[config.mk]
export PLATFORM = asap7
export DESIGN_NAME = mux_n_stage
export DESIGN_NICKNAME = d
export VERILOG_FILES = /design/src/rtl/mux_pkg.sv /design/src/rtl/mux_n.sv /design/src/rtl/mux_n_stage.sv
export SDC_FILE = /design/constraint.sdc
export NUM_CORES = 1
export LEC_CHECK = 0
export BUFFER_PORTS_ARGS = -buffer_cell BUFx4_ASAP7_75t_R
export CORE_MARGIN = 1
export CORE_UTILIZATION = 50
export CORNER = WC
export CTS_CLUSTER_DIAMETER = 15
export DETAILED_ROUTE_END_ITERATION = 7
export PLACE_DENSITY = 0.76
export SYNTH_ARGS = -nofsm -noshare
export SYNTH_HDL_FRONTEND = slang
export SYNTH_HIERARCHICAL = 1
export SYNTH_MINIMUM_KEEP_SIZE = 0
export SYNTH_SLANG_ARGS = --single-unit
[constraint.sdc]
# times in ps, capacitances in fF
create_clock -name clk -period 510 [get_ports clk]
set_input_delay 102 -clock clk [delete_from_list [all_inputs] [get_ports clk]]
set_output_delay 102 -clock clk [all_outputs]
set_load 10 [all_outputs]
[src/rtl/mux_pkg.sv]
// Shared types and limits for the registered N-input selector stage.
package mux_pkg;

  typedef enum logic [1:0] {
    EMPTY,
    ONE,
    TWO
  } skid_state_t;

  localparam int MAX_N_IN = 16;

endpackage

[src/rtl/mux_n.sv]
// Combinational WIDTH x N_IN word selector; out-of-range selects yield zero.
module mux_n #(
  parameter int WIDTH = 64,
  parameter int N_IN  = 4,
  parameter int SEL_W = $clog2(N_IN)
) (
  input  logic [N_IN*WIDTH-1:0] in_data,
  input  logic [SEL_W-1:0]      sel,
  output logic [WIDTH-1:0]      out_word,
  output logic                  out_of_range
);

  logic [31:0] w_sel_ext;

  assign w_sel_ext    = 32'(sel);
  assign out_of_range = (w_sel_ext >= 32'(N_IN));

  always_comb begin
    out_word = '0;
    for (int unsigned k = 0; k < N_IN; k++) begin
      if (w_sel_ext == k) out_word = in_data[k*WIDTH +: WIDTH];
    end
  end

endmodule

[src/rtl/mux_n_stage.sv]
// Registered N-input selector with valid/ready handshake, two-entry skid
// buffer, flush, and a sticky flag for out-of-range selects.
module mux_n_stage
  import mux_pkg::*;
#(
  parameter int WIDTH = 64,
  parameter int N_IN  = 4,
  parameter int SEL_W = $clog2(N_IN)
) (
  input  logic                  clk,
  input  logic                  reset_n,
  input  logic [N_IN*WIDTH-1:0] in_data,
  input  logic [SEL_W-1:0]      sel,
  input  logic                  in_valid,
  output logic                  in_ready,
  input  logic                  flush,
  output logic [WIDTH-1:0]      out_data,
  output logic                  out_valid,
  input  logic                  out_ready,
  output logic                  sel_err
);

  if (N_IN < 2 || N_IN > MAX_N_IN) begin : g_bad_n_in
    $error("mux_n_stage: N_IN must be within 2..MAX_N_IN");
  end

  skid_state_t      r_state;
  skid_state_t      w_state_nxt;
  logic [WIDTH-1:0] r_main;
  logic [WIDTH-1:0] r_skid;
  logic [WIDTH-1:0] w_main_nxt;
  logic [WIDTH-1:0] w_skid_nxt;
  logic [WIDTH-1:0] w_word;
  logic             w_oor;
  logic             w_accept;
  logic             w_pop;
  logic             r_sel_err;

  mux_n #(
    .WIDTH (WIDTH),
    .N_IN  (N_IN),
    .SEL_W (SEL_W)
  ) u_mux_n (
    .in_data      (in_data),
    .sel          (sel),
    .out_word     (w_word),
    .out_of_range (w_oor)
  );

  assign in_ready  = reset_n & (r_state != TWO);
  assign out_valid = (r_state != EMPTY);
  assign out_data  = r_main;
  assign sel_err   = r_sel_err;
  assign w_accept  = in_valid & in_ready;
  assign w_pop     = out_valid & out_ready;

  always_comb begin
    w_state_nxt = r_state;
    w_main_nxt  = r_main;
    w_skid_nxt  = r_skid;
    unique case (r_state)
      EMPTY: begin
        if (w_accept) begin
          w_state_nxt = ONE;
          w_main_nxt  = w_word;
        end
      end
      ONE: begin
        if (w_accept && w_pop) begin
          w_main_nxt = w_word;
        end else if (w_accept) begin
          w_state_nxt = TWO;
          w_skid_nxt  = w_word;
        end else if (w_pop) begin
          w_state_nxt = EMPTY;
          w_main_nxt  = '0;
        end
      end
      TWO: begin
        if (w_pop) begin
          w_state_nxt = ONE;
          w_main_nxt  = r_skid;
          w_skid_nxt  = '0;
        end
      end
      default: begin
        w_state_nxt = EMPTY;
        w_main_nxt  = '0;
        w_skid_nxt  = '0;
      end
    endcase
    // Flush overrides everything: any same-cycle accept is dropped.
    if (flush) begin
      w_state_nxt = EMPTY;
      w_main_nxt  = '0;
      w_skid_nxt  = '0;
    end
  end

  always_ff @(posedge clk) begin
    if (!reset_n) begin
      r_state   <= EMPTY;
      r_main    <= '0;
      r_skid    <= '0;
      r_sel_err <= 1'b0;
    end else begin
      r_state <= w_state_nxt;
      r_main  <= w_main_nxt;
      r_skid  <= w_skid_nxt;
      if (w_accept && w_oor) r_sel_err <= 1'b1;
    end
  end

endmodule

==> flow_summary_export.csv, run 1 <==
group,metric,value,unit
outcome,outcome,"finished clean",
timing,tns,0,ps
route,drt_iter0_markers,337,
final_layout,drive_above_1_share,52.6,%
clocking,cts_buffer_depth,2,
timing,slew_headroom,11.7,%
clocking,numCtsBuffers,17,
job,cap_violations,0,
die,start_util,51.1,%
timing,finClkSkew,8.87,ps
power,vdd_drop_max,2.00,mV
placed_design,gp_congestion,0.560,
timing,final.period_utilization,97.4,%
route,vias_per_cell,7.69,
timing,hold_viol,0,
timing,rsz0062_at_grt,"false",
synth,ys_warn_count,33,
grt,grt-ovfl-total,0,
die,dieArea,440,sq um
synth,synth_area,180,sq um
clocking,cts_tree,"done",
die,die_h,21.0,microns
timing,fin_crit,497,ps
die,core_area,352,sq um
timing,slew_violations,0,
route,wl_per_cell,2.24,microns
timing,fmax,2.01,GHz
placed_design,io_buffers,329,
synth,ys_ff_latch,131,
final_layout,antenna_cells,0,
worst_setup_path,reg2reg_from,"r_state[0]$_SDFFE_PP0P_",
synth,syn_avg_cell_area,0.112,sq um
route,route.m3.wl,2.11,mm
power,power_leakage,2730,nW
clocking,cts_max_level,4,
route,drt-m2-wl,1.49,mm
route,drc,0,
clocking,root_buffer,"BUFx4",
final_layout,final_common_cell,"BUFx4",
hold_path,min-delay-start,"reset_n",
final_layout,fin_nets,2036,
hold_path,hold_class,"input pin to flop",
grt,grt_max_degree,81,
timing,hold_ws,22.1,ps
synth,seq_area_frac_synth,21.2,%
timing,report.final.setup_viol,0,
synth,synth_nets,1874,
hold_path,min_delay_path_depth,2,
clocking,clock-sinks,131,
clocking,path_clk_slew,25,ps
worst_setup_path,crit_arrival,610,ps
worst_setup_path,path_class,"flop to flop",
worst_setup_path,worst_setup_path_start_kind,"flop",
synth,synthCells,1611,
clocking,clk_latency,125,ps
final_layout,area_growth,13.5,%
route,wl_m4,460,microns
worst_setup_path,r2r_cells,5,
grt,grt_pass1_wl,6.77,mm
worst_setup_path,ff2ff_setup_slack,13,ps
die,fp.dieW,21.0,microns
worst_setup_path,r2r-end,"out_data[39]$_SDFFE_PP0P_",
grt,grt_pass1_vias,14000,
timing,tightest_slew,282,ps
power,p_per_area,3760,mW/mm^2
worst_setup_path,crit_fanout,80,
worst_setup_path,worstSetupEndpointType,"flop",
route,dr.pass1.iters,4,
clocking,hold_buffers,0,
hold_path,hold_end,"sel_err$_SDFFE_PN0P_",
die,fp-row-count,69,
synth,ys_types,25,
final_layout,layout_common_cells,"BUFx4 (329), OA211x2 (322), INVx1 (258)",
die,io_pins,330,
route,vias,14800,
worst_setup_path,worstPathRequired,623,ps
route,ant_nets,0,
route,routed_wl,4.31,mm
grt,globalRouteTotalUtil,11.7,%
placed_design,post-dp-hpwl,2.88,mm
[worst max-delay path, cell delays in order (launching register included)]
cell	delay, ps
DFFHQNx3	110
BUFx2	51
BUFx3	118
OA211x2	87
AOI21x1	17
OA211x2	67
[report_power, final]
part / switching, mW / total, mW / internal (mW)
Combinational: 0.117 / 0.251 / 0.132
Sequential: 0.00430 / 0.253 / 0.248
Clock: 0.118 / 0.264 / 0.146
[logic make-up (layout without fill, tap and decap cells)]
family / after synthesis / in the layout / synth area share, %
other: 1 / 1 / 0.0243
buffers and inverters: 496 / 671 / 20.4
and+or+nand+nor: 398 / 398 / 22.0
DFF: 131 / 131 / 21.2
AOI/OAI and AO/OA: 585 / 585 / 36.3
[sequential cells by signal, summed over array words and instances, names as in the netlist]
| register | cells |
|---|---|
| out_data | 64 |
| r_skid | 64 |
| r_state | 2 |
| sel_err | 1 |
[worst max path at each step]
| stage | startpoint | to | cells past startpoint |
|---|---|---|---|
| after global routing | r_state[0]$_SDFFE_PP0P_ | out_valid | 3 |
| after global placement | sel[0] | out_data[33]$_SDFFE_PP0P_ | 9 |
| after CTS | r_state[0]$_SDFFE_PP0P_ | out_valid | 3 |
| final | r_state[0]$_SDFFE_PP0P_ | out_data[39]$_SDFFE_PP0P_ | 5 |
| after floorplan | sel[1] | out_data[18]$_SDFFE_PP0P_ | 11 |
| after detailed placement | sel[0] | out_data[33]$_SDFFE_PP0P_ | 9 |
[area by class of cell]
type                            instances  area, sq um
Clock buffer                           20         4.13
Inverter                              262         11.6
Multi-Input combinational cell        983          105
Tap cell                              138         4.02
Clock inverter                         12         2.14
Tie cell                                1       0.0437
Fill cell                            1937          148
Timing Repair Buffer                  377         39.1
Sequential cell                       131         38.3
[per-stage QoR]
stage | instances | worst slack, ps | util [%] | instance area, sq um | total power [mW]
after floorplan | 1611 | 52.5 | - | 180 | 0.462
after global placement | 1889 | 36.6 | 56.1 | 198 | 0.509
after detailed placement | 1889 | 34.0 | 56.1 | 198 | 0.511
after CTS | 1924 | 15.5 | 58.0 | 204 | 0.769
after global routing | 1924 | 3.57 | 58.0 | 204 | 0.789
final | 1924 | 13.2 | 58.0 | 204 | 0.768
[cells in the mapped netlist, drive strengths merged]
cell type | instances | area share, %
AOI21 | 65 | 4.2
TIELO | 1 | 0.024
AO32 | 1 | 0.065
OA21 | 2 | 0.11
INV | 262 | 6.4
AO22 | 65 | 4.7
NOR2 | 65 | 5.2
BUF | 234 | 14
AND3 | 1 | 0.049
OA211 | 322 | 21
DFFHQN | 131 | 21
NAND2 | 131 | 6.4
AND4 | 66 | 3.8
NOR3 | 1 | 0.089
AO21 | 130 | 6.3
AND2 | 134 | 6.5
[routing by layer]
metal / up-vias / track usage (%)
M4: 230 / 3.62
M2: 7766 / 25.1
M7: - / 0
M1: 5778 / -
M3: 1012 / 24.3
M5: 8 / 4.14
M6: 6 / 0
[timing repair]
action | 4_1_cts | 5_1_grt
resized for setup | 4 | 0
setup buffers | 2 | 0
setup endpoints to repair | 1 | 0
endpoints found under the hold margin | 0 | 0
No activity file was read; power rests on OpenSTA's default activity.
==> run 2: changes to the inputs <==
--- a/config.mk
+++ b/config.mk
@@ -11,9 +11,7 @@
 export CORNER = WC
 export CTS_CLUSTER_DIAMETER = 15
 export DETAILED_ROUTE_END_ITERATION = 7
-export PLACE_DENSITY = 0.76
+export PLACE_DENSITY = 0.79
 export SYNTH_ARGS = -nofsm -noshare
 export SYNTH_HDL_FRONTEND = slang
-export SYNTH_HIERARCHICAL = 1
-export SYNTH_MINIMUM_KEEP_SIZE = 0
 export SYNTH_SLANG_ARGS = --single-unit
==> run 2 against run 1 <==
  * Final area down 18%
  * Critical path depth down 2
  * Hold slack better by 2.0 ps
  * Flip-flop and latch count fell by 1
  * Fmax barely moved
  * Routed wire length down 17%
  * Worst setup slack got worse by 0.20 ps
  * Combinational power is 25% lower
  * Via count down 21%
  * Count of clock-buffer cells in the layout up 2
  * Register-to-register slack improved by 36 ps
==> flow_summary_export.csv, run 2 <==
group,metric,value,unit
placed_design,gp_congestion,0.559,
power,p_per_area,4290,mW/mm^2
hold_path,hold_end,"r_state[1]$_SDFFE_PP0P_",
final_layout,final_util,65.5,%
clocking,postCtsResizedCells,0,
hold_path,hold_class,"input pin to flop",
grt,grt-busiest-layer,"M2",
placed_design,placed_cell_area,162,sq um
synth,syn_avg_cell_area,0.117,sq um
timing,tns,0,ps
worst_setup_path,slowest_stage,"DFFHQNx1",
job,cap_violations,0,
final_layout,final_area,168,sq um
route,wl_per_cell,2.36,microns
timing,slew_headroom,37.0,%
worst_setup_path,worstPathRequired,408,ps
power,p_int,0.515,mW
worst_setup_path,r2r-end,"out_data[63]$_SDFFE_PP0P_",
synth,yosysMostFrequentCell,"INVx1",
worst_setup_path,r2r_cells,4,
final_layout,fin_nets,1649,
clocking,cts_setup_buffers,0,
die,fp.dieW,18.2,microns
power,p_switching,0.203,mW
clocking,hold_buffers,0,
power,power_leakage,2170,nW
timing,fmax,2.01,GHz
hold_path,min-delay-start,"flush",
die,dieArea,330,sq um
clocking,root_buffer,"BUFx4",
grt,globalRouteTotalUtil,12.9,%
final_layout,final_common_cell,"BUFx4",
timing,finClkSkew,8.21,ps
worst_setup_path,crit_chain,"INVx1 -> OA21x2 -> BUFx4",
worst_setup_path,cpLargestDelayFamily,"flip-flops",
timing,final.period_utilization,97.4,%
route,vias_per_cell,7.69,
power,pwr-share-comb,26.0,%
worst_setup_path,worst_setup_path_start_kind,"flop",
worst_setup_path,crit_arrival,395,ps
clocking,path_clk_slew,22,ps
power,p_clk_share,39.0,%
outcome,outcome,"finished clean",
timing,report.final.setup_viol,0,
worst_setup_path,worstSetupEndpointType,"output port",
synth,synthCells,1113,
synth,seq_area_frac_synth,29.0,%
synth,synth_area,131,sq um
route,drc,0,
timing,fin_crit,497,ps
route,routed_wl,3.58,mm
route,ant_nets,0,
clocking,clock-sinks,130,
synth,synth_top_area_cell,"DFFHQNx1",
grt,grt_use_m3,25.1,%
placed_design,post-dp-hpwl,2.51,mm
route,dr.pass1.iters,4,
worst_setup_path,path_class,"flop to output port",
synth,synth_nets,1376,
final_layout,fillerInstances,1395,
grt,grt_pass1_vias,11100,
synth,postSynth.asyncResetShare,0,%
final_layout,drive_above_1_share,43.4,%
timing,rsz0062_at_grt,"false",
placed_design,io_buffers,328,
die,fp-row-count,59,
clocking,cts_buffer_depth,2,
timing,slew_violations,0,
grt,grt_pass1_wl,5.48,mm
power,swShare,28.2,%
clocking,numCtsBuffers,17,
power,seqPwrFrac,35.0,%
synth,synth_flop_cell,"DFFHQNx1",
worst_setup_path,reg2reg_from,"r_state[1]$_SDFFE_PP0P_",
route,vias,11700,
die,io_pins,330,
worst_setup_path,ff2ff_setup_slack,49,ps
synth,ys_warn_count,1,
hold_path,min_delay_path_depth,3,
clocking,cts_max_level,4,
power,vdd_drop_max,3.84,mV
synth,ys_ff_latch,130,
clocking,cts_tree,"done",
final_layout,area_growth,28.5,%
grt,grt_max_degree,81,
synth,ys_types,23,
timing,tightest_slew,202,ps
synth,post-synth-top-area-fraction,29.0,%
synth,synth.area.top_cells,"DFFHQNx1 (29%), OA211x2 (11%), NAND2x1 (8.8%), AOI211x1 (8.6%), OA33x2 (7.1%)",
worst_setup_path,crit_fanout,7,
route,drt_iter0_markers,300,
die,core_area,256,sq um
worst_setup_path,crit_buf_inv,2,
final_layout,layout_common_cells,"BUFx4 (328), INVx1 (195), NAND2x1 (132)",
final_layout,antenna_cells,0,
die,start_util,51.0,%
grt,grt-ovfl-total,0,
timing,hold_viol,0,
clocking,clk_latency,125,ps
grt,use_m2,28.0,%
die,die_h,18.2,microns
worst_setup_path,critPathMaxStageDelay,115,ps
grt,grtUsagem4,5.62,%
synth,ys_top_cells_by_count,"INVx1 (196), NAND2x1 (132), DFFHQNx1 (130)",
run 2: cell types whose count changed in the layout (fill, tap and decap cells not counted), moves of 65 or more:
| cell | before | now |
|---|---|---|
| OA211x2 | 322 | 128 |
| AND2x2 | 133 | 0 |
| AND3x1 | 1 | 68 |
| OR3x1 | 0 | 65 |
| AO22x1 | 65 | 0 |
run 2: routing by layer:
layer  vias to the layer above  routed length (microns)
M7                           -                        4
M6                           2                        0
M5                           6                      214
M4                         238                      512
M3                         977                     1670
M2                        5944                     1170
M1                        4490                        -
run 2: worst min-delay path: cells and delay by family:
kind | cells | cell delay, ps
buf+inv | 2 | 40
simple gates | 1 | 26
run 2: final cells by class:
type	instances	area, sq um	share of cell area, %
flip-flops and latches	130	37.9	22.6
clock buffers	22	5.19	3.09
clock inverters	8	0.714	0.426
inverters	197	8.66	5.16
multi-input cells	665	73.5	43.8
repair buffers	374	38.4	22.9
well taps	118	3.44	2.05
tie cells	1	0.0437	0.0261
run 2: power by group through the flow:
stage / clock network (mW) / registers (mW) / logic [mW]
5_1_grt: 0.289 / 0.253 / 0.194
2_1_floorplan: 0 / 0.259 / 0.123
6_report: 0.281 / 0.252 / 0.187
4_1_cts: 0.281 / 0.252 / 0.187
3_5_place_dp: 0 / 0.260 / 0.187
3_3_place_gp: 0 / 0.260 / 0.186
run 2: cells by family after synthesis:
| group | count (synthesis) | synth area share, % |
|---|---|---|
| flops | 130 | 29.0 |
| simple gates | 271 | 18.3 |
| other cells | 1 | 0.0335 |
| buf+inv | 317 | 14.7 |
| compound gates | 394 | 37.9 |
run 2: how the worst max path moves through the flow:
stage,endpoint,depth (start not counted),from,slack (ps)
6_report,in_ready,3,r_state[0]$_SDFFE_PP0P_,13
5_1_grt,in_ready,3,r_state[0]$_SDFFE_PP0P_,0.2
4_1_cts,in_ready,3,r_state[0]$_SDFFE_PP0P_,12
3_5_place_dp,r_skid[30]$_SDFFE_PP0P_,6,out_ready,51
3_3_place_gp,out_data[50]$_SDFFE_PP0P_,6,out_ready,52
2_1_floorplan,out_data[61]$_SDFFE_PP0P_,6,r_state[1]$_SDFFE_PP0P_,128
run 2: metrics by stage:
stage	power, mW	instances	hold slack, ps	setup slack, ps
finish	0.721	1515	24.1	13.0
global route	0.736	1515	17.2	0.170
CTS	0.721	1515	20.7	11.6
detailed placement	0.447	1485	84.6	51.2
global placement	0.446	1485	84.8	52.4
floorplan	0.382	1113	81.9	128
==> run 3: changes to the inputs <==
--- a/config.mk
+++ b/config.mk
@@ -11,7 +11,7 @@
 export CORNER = WC
 export CTS_CLUSTER_DIAMETER = 15
 export DETAILED_ROUTE_END_ITERATION = 7
-export PLACE_DENSITY = 0.79
+export PLACE_DENSITY = 0.88
 export SYNTH_ARGS = -nofsm -noshare
 export SYNTH_HDL_FRONTEND = slang
 export SYNTH_SLANG_ARGS = --single-unit
==> constraint.sdc (replaced) <==
# times in ps, capacitances in fF
create_clock -name clk -period 590 [get_ports clk]
set_input_delay 118 -clock clk [delete_from_list [all_inputs] [get_ports clk]]
set_output_delay 118 -clock clk [all_outputs]
set_load 10 [all_outputs]
==> run 3 against run 2 <==
  * Clock power down 16%
  * Final cell count is 0.26% lower
  * Count of clock-buffer cells in the layout increased by 2
  * Flip-flop and latch count is the same
  * Sequential share of layout area rose by 0.15 points
  * First-iteration DRC count is 13% higher
  * Clock skew down 0.57 ps
  * Routed wire length down 2.0%
  * Sequential power decreased by 13%
  * Hold slack better by 16 ps
  * Register-to-register slack gained 39 ps
  * Critical endpoint unchanged
==> flow_summary_export.csv, run 3 (synthesis gave the netlist of run 2 again) <==
group,metric,value,unit
worst_setup_path,crit_fanout,8,
clocking,path_clk_slew,22,ps
clocking,clock-sinks,130,
die,fp-row-count,59,
worst_setup_path,path_class,"flop to output port",
timing,finClkSkew,7.65,ps
final_layout,layout_common_cells,"BUFx4 (328), INVx1 (195), NAND2x1 (132)",
power,p_per_area,3680,mW/mm^2
grt,grt_max_degree,92,
die,dieArea,330,sq um
clocking,hold_buffers,0,
grt,grt_pass1_wl,5.43,mm
route,wl_per_cell,2.32,microns
clocking,root_buffer,"BUFx4",
die,fp.dieW,18.2,microns
timing,rsz0062_at_grt,"false",
route,ant_nets,0,
clocking,cts_buffer_depth,2,
timing,slew_headroom,21.4,%
final_layout,final_common_cell,"BUFx4",
final_layout,area_growth,27.6,%
die,core_area,256,sq um
route,dr.pass1.iters,6,
clocking,cts_tree,"done",
timing,hold_viol,0,
route,drt_iter0_markers,338,
timing,final.period_utilization,90.2,%
route,routed_wl,3.50,mm
die,io_pins,330,
route,vias,11800,
power,power_leakage,2140,nW
timing,tns,0,ps
power,finalPower,0.613,mW
clocking,cts_setup_buffers,0,
placed_design,gp_congestion,0.570,
clocking,numCtsBuffers,17,
job,cap_violations,0,
route,drc,0,
route,vias_per_cell,7.84,
worst_setup_path,crit_arrival,414,ps
placed_design,dp_cells,1479,
outcome,outcome,"finished clean",
grt,grt_pass1_vias,11200,
worst_setup_path,worst_setup_path_start_kind,"flop",
timing,setup_ws,57.7,ps
timing,fin_crit,532,ps
worst_setup_path,worstPathRequired,472,ps
power,vdd_drop_max,2.22,mV
timing,fmax,1.88,GHz
placed_design,post-dp-hpwl,2.50,mm
clocking,cts_max_level,4,
clocking,postCtsResizedCells,0,
timing,slew_violations,0,
placed_design,io_buffers,328,
timing,report.final.setup_viol,0,
final_layout,fin_nets,1643,
clocking,clk_latency,123,ps
die,die_h,18.2,microns
die,start_util,51.0,%
hold_path,hold_class,"input pin to flop",
final_layout,final_util,65.0,%
grt,globalRouteTotalUtil,12.6,%
worst_setup_path,worstSetupEndpointType,"output port",
grt,grt-ovfl-total,0,
final_layout,final_cell_count_no_fill,1511,
placed_design,pre_cts_ws,96.9,ps
timing,tightest_slew,251,ps
worst_setup_path,ff2ff_setup_slack,89,ps
final_layout,drive_above_1_share,43.2,%
final_layout,antenna_cells,0,
==> run 3: layer usage <==
metal | part of all wire [%] | wire, microns | up-vias | GRT usage (%)
M7 | 0 | 0 | - | 0
M2 | 31 | 1090 | 6113 | 26.4
M5 | 5.8 | 203 | 4 | 4.03
M3 | 49 | 1710 | 1025 | 25.8
M6 | 0.029 | 1 | 0 | 0
M4 | 14 | 499 | 226 | 5.45
M1 | - | - | 4480 | -
==> run 3: path summary, 6_finish.rpt <==
check                                                from                   endpoint  cells past startpoint
worst min-delay path                                flush    r_state[1]$_SDFFE_PP0P_                      3
worst max-delay path              r_state[0]$_SDFFE_PP0P_                   in_ready                      3
worst min register to register  out_data[19]$_SDFFE_PP0P_  out_data[19]$_SDFFE_PP0P_                      1
worst max register to register    r_state[1]$_SDFFE_PP0P_    r_skid[35]$_SDFFE_PP0P_                      5
==> run 3: layout make-up <==
cell class / instances / area (sq um)
Timing Repair Buffer: 368 / 37.4
Inverter: 197 / 8.66
Tie cell: 1 / 0.0437
Tap cell: 118 / 3.44
Sequential cell: 130 / 37.9
Fill cell: 1278 / 89.6
Clock buffer: 24 / 5.09
Clock inverter: 8 / 0.685
Multi-Input combinational cell: 665 / 73.5
==> run 3: through the flow <==
step	cell area, sq um	hold slack [ps]
global placement	161	85.0
global route	167	32.6
finish	167	39.9
floorplan	131	81.9
CTS	167	35.7
detailed placement	161	84.6
==> run 3: power by group <==
group | internal [mW] | switching, mW
registers | 0.214 | 0.00402
logic | 0.0766 | 0.0817
clock network | 0.147 | 0.0884
total | 0.437 | 0.174
==> run 3: worst max-delay path, cell delays in order (launching register included) <==
cell and delay (ps):
DFFHQNx1 128, INVx1 58, OA21x2 47, BUFx4 57
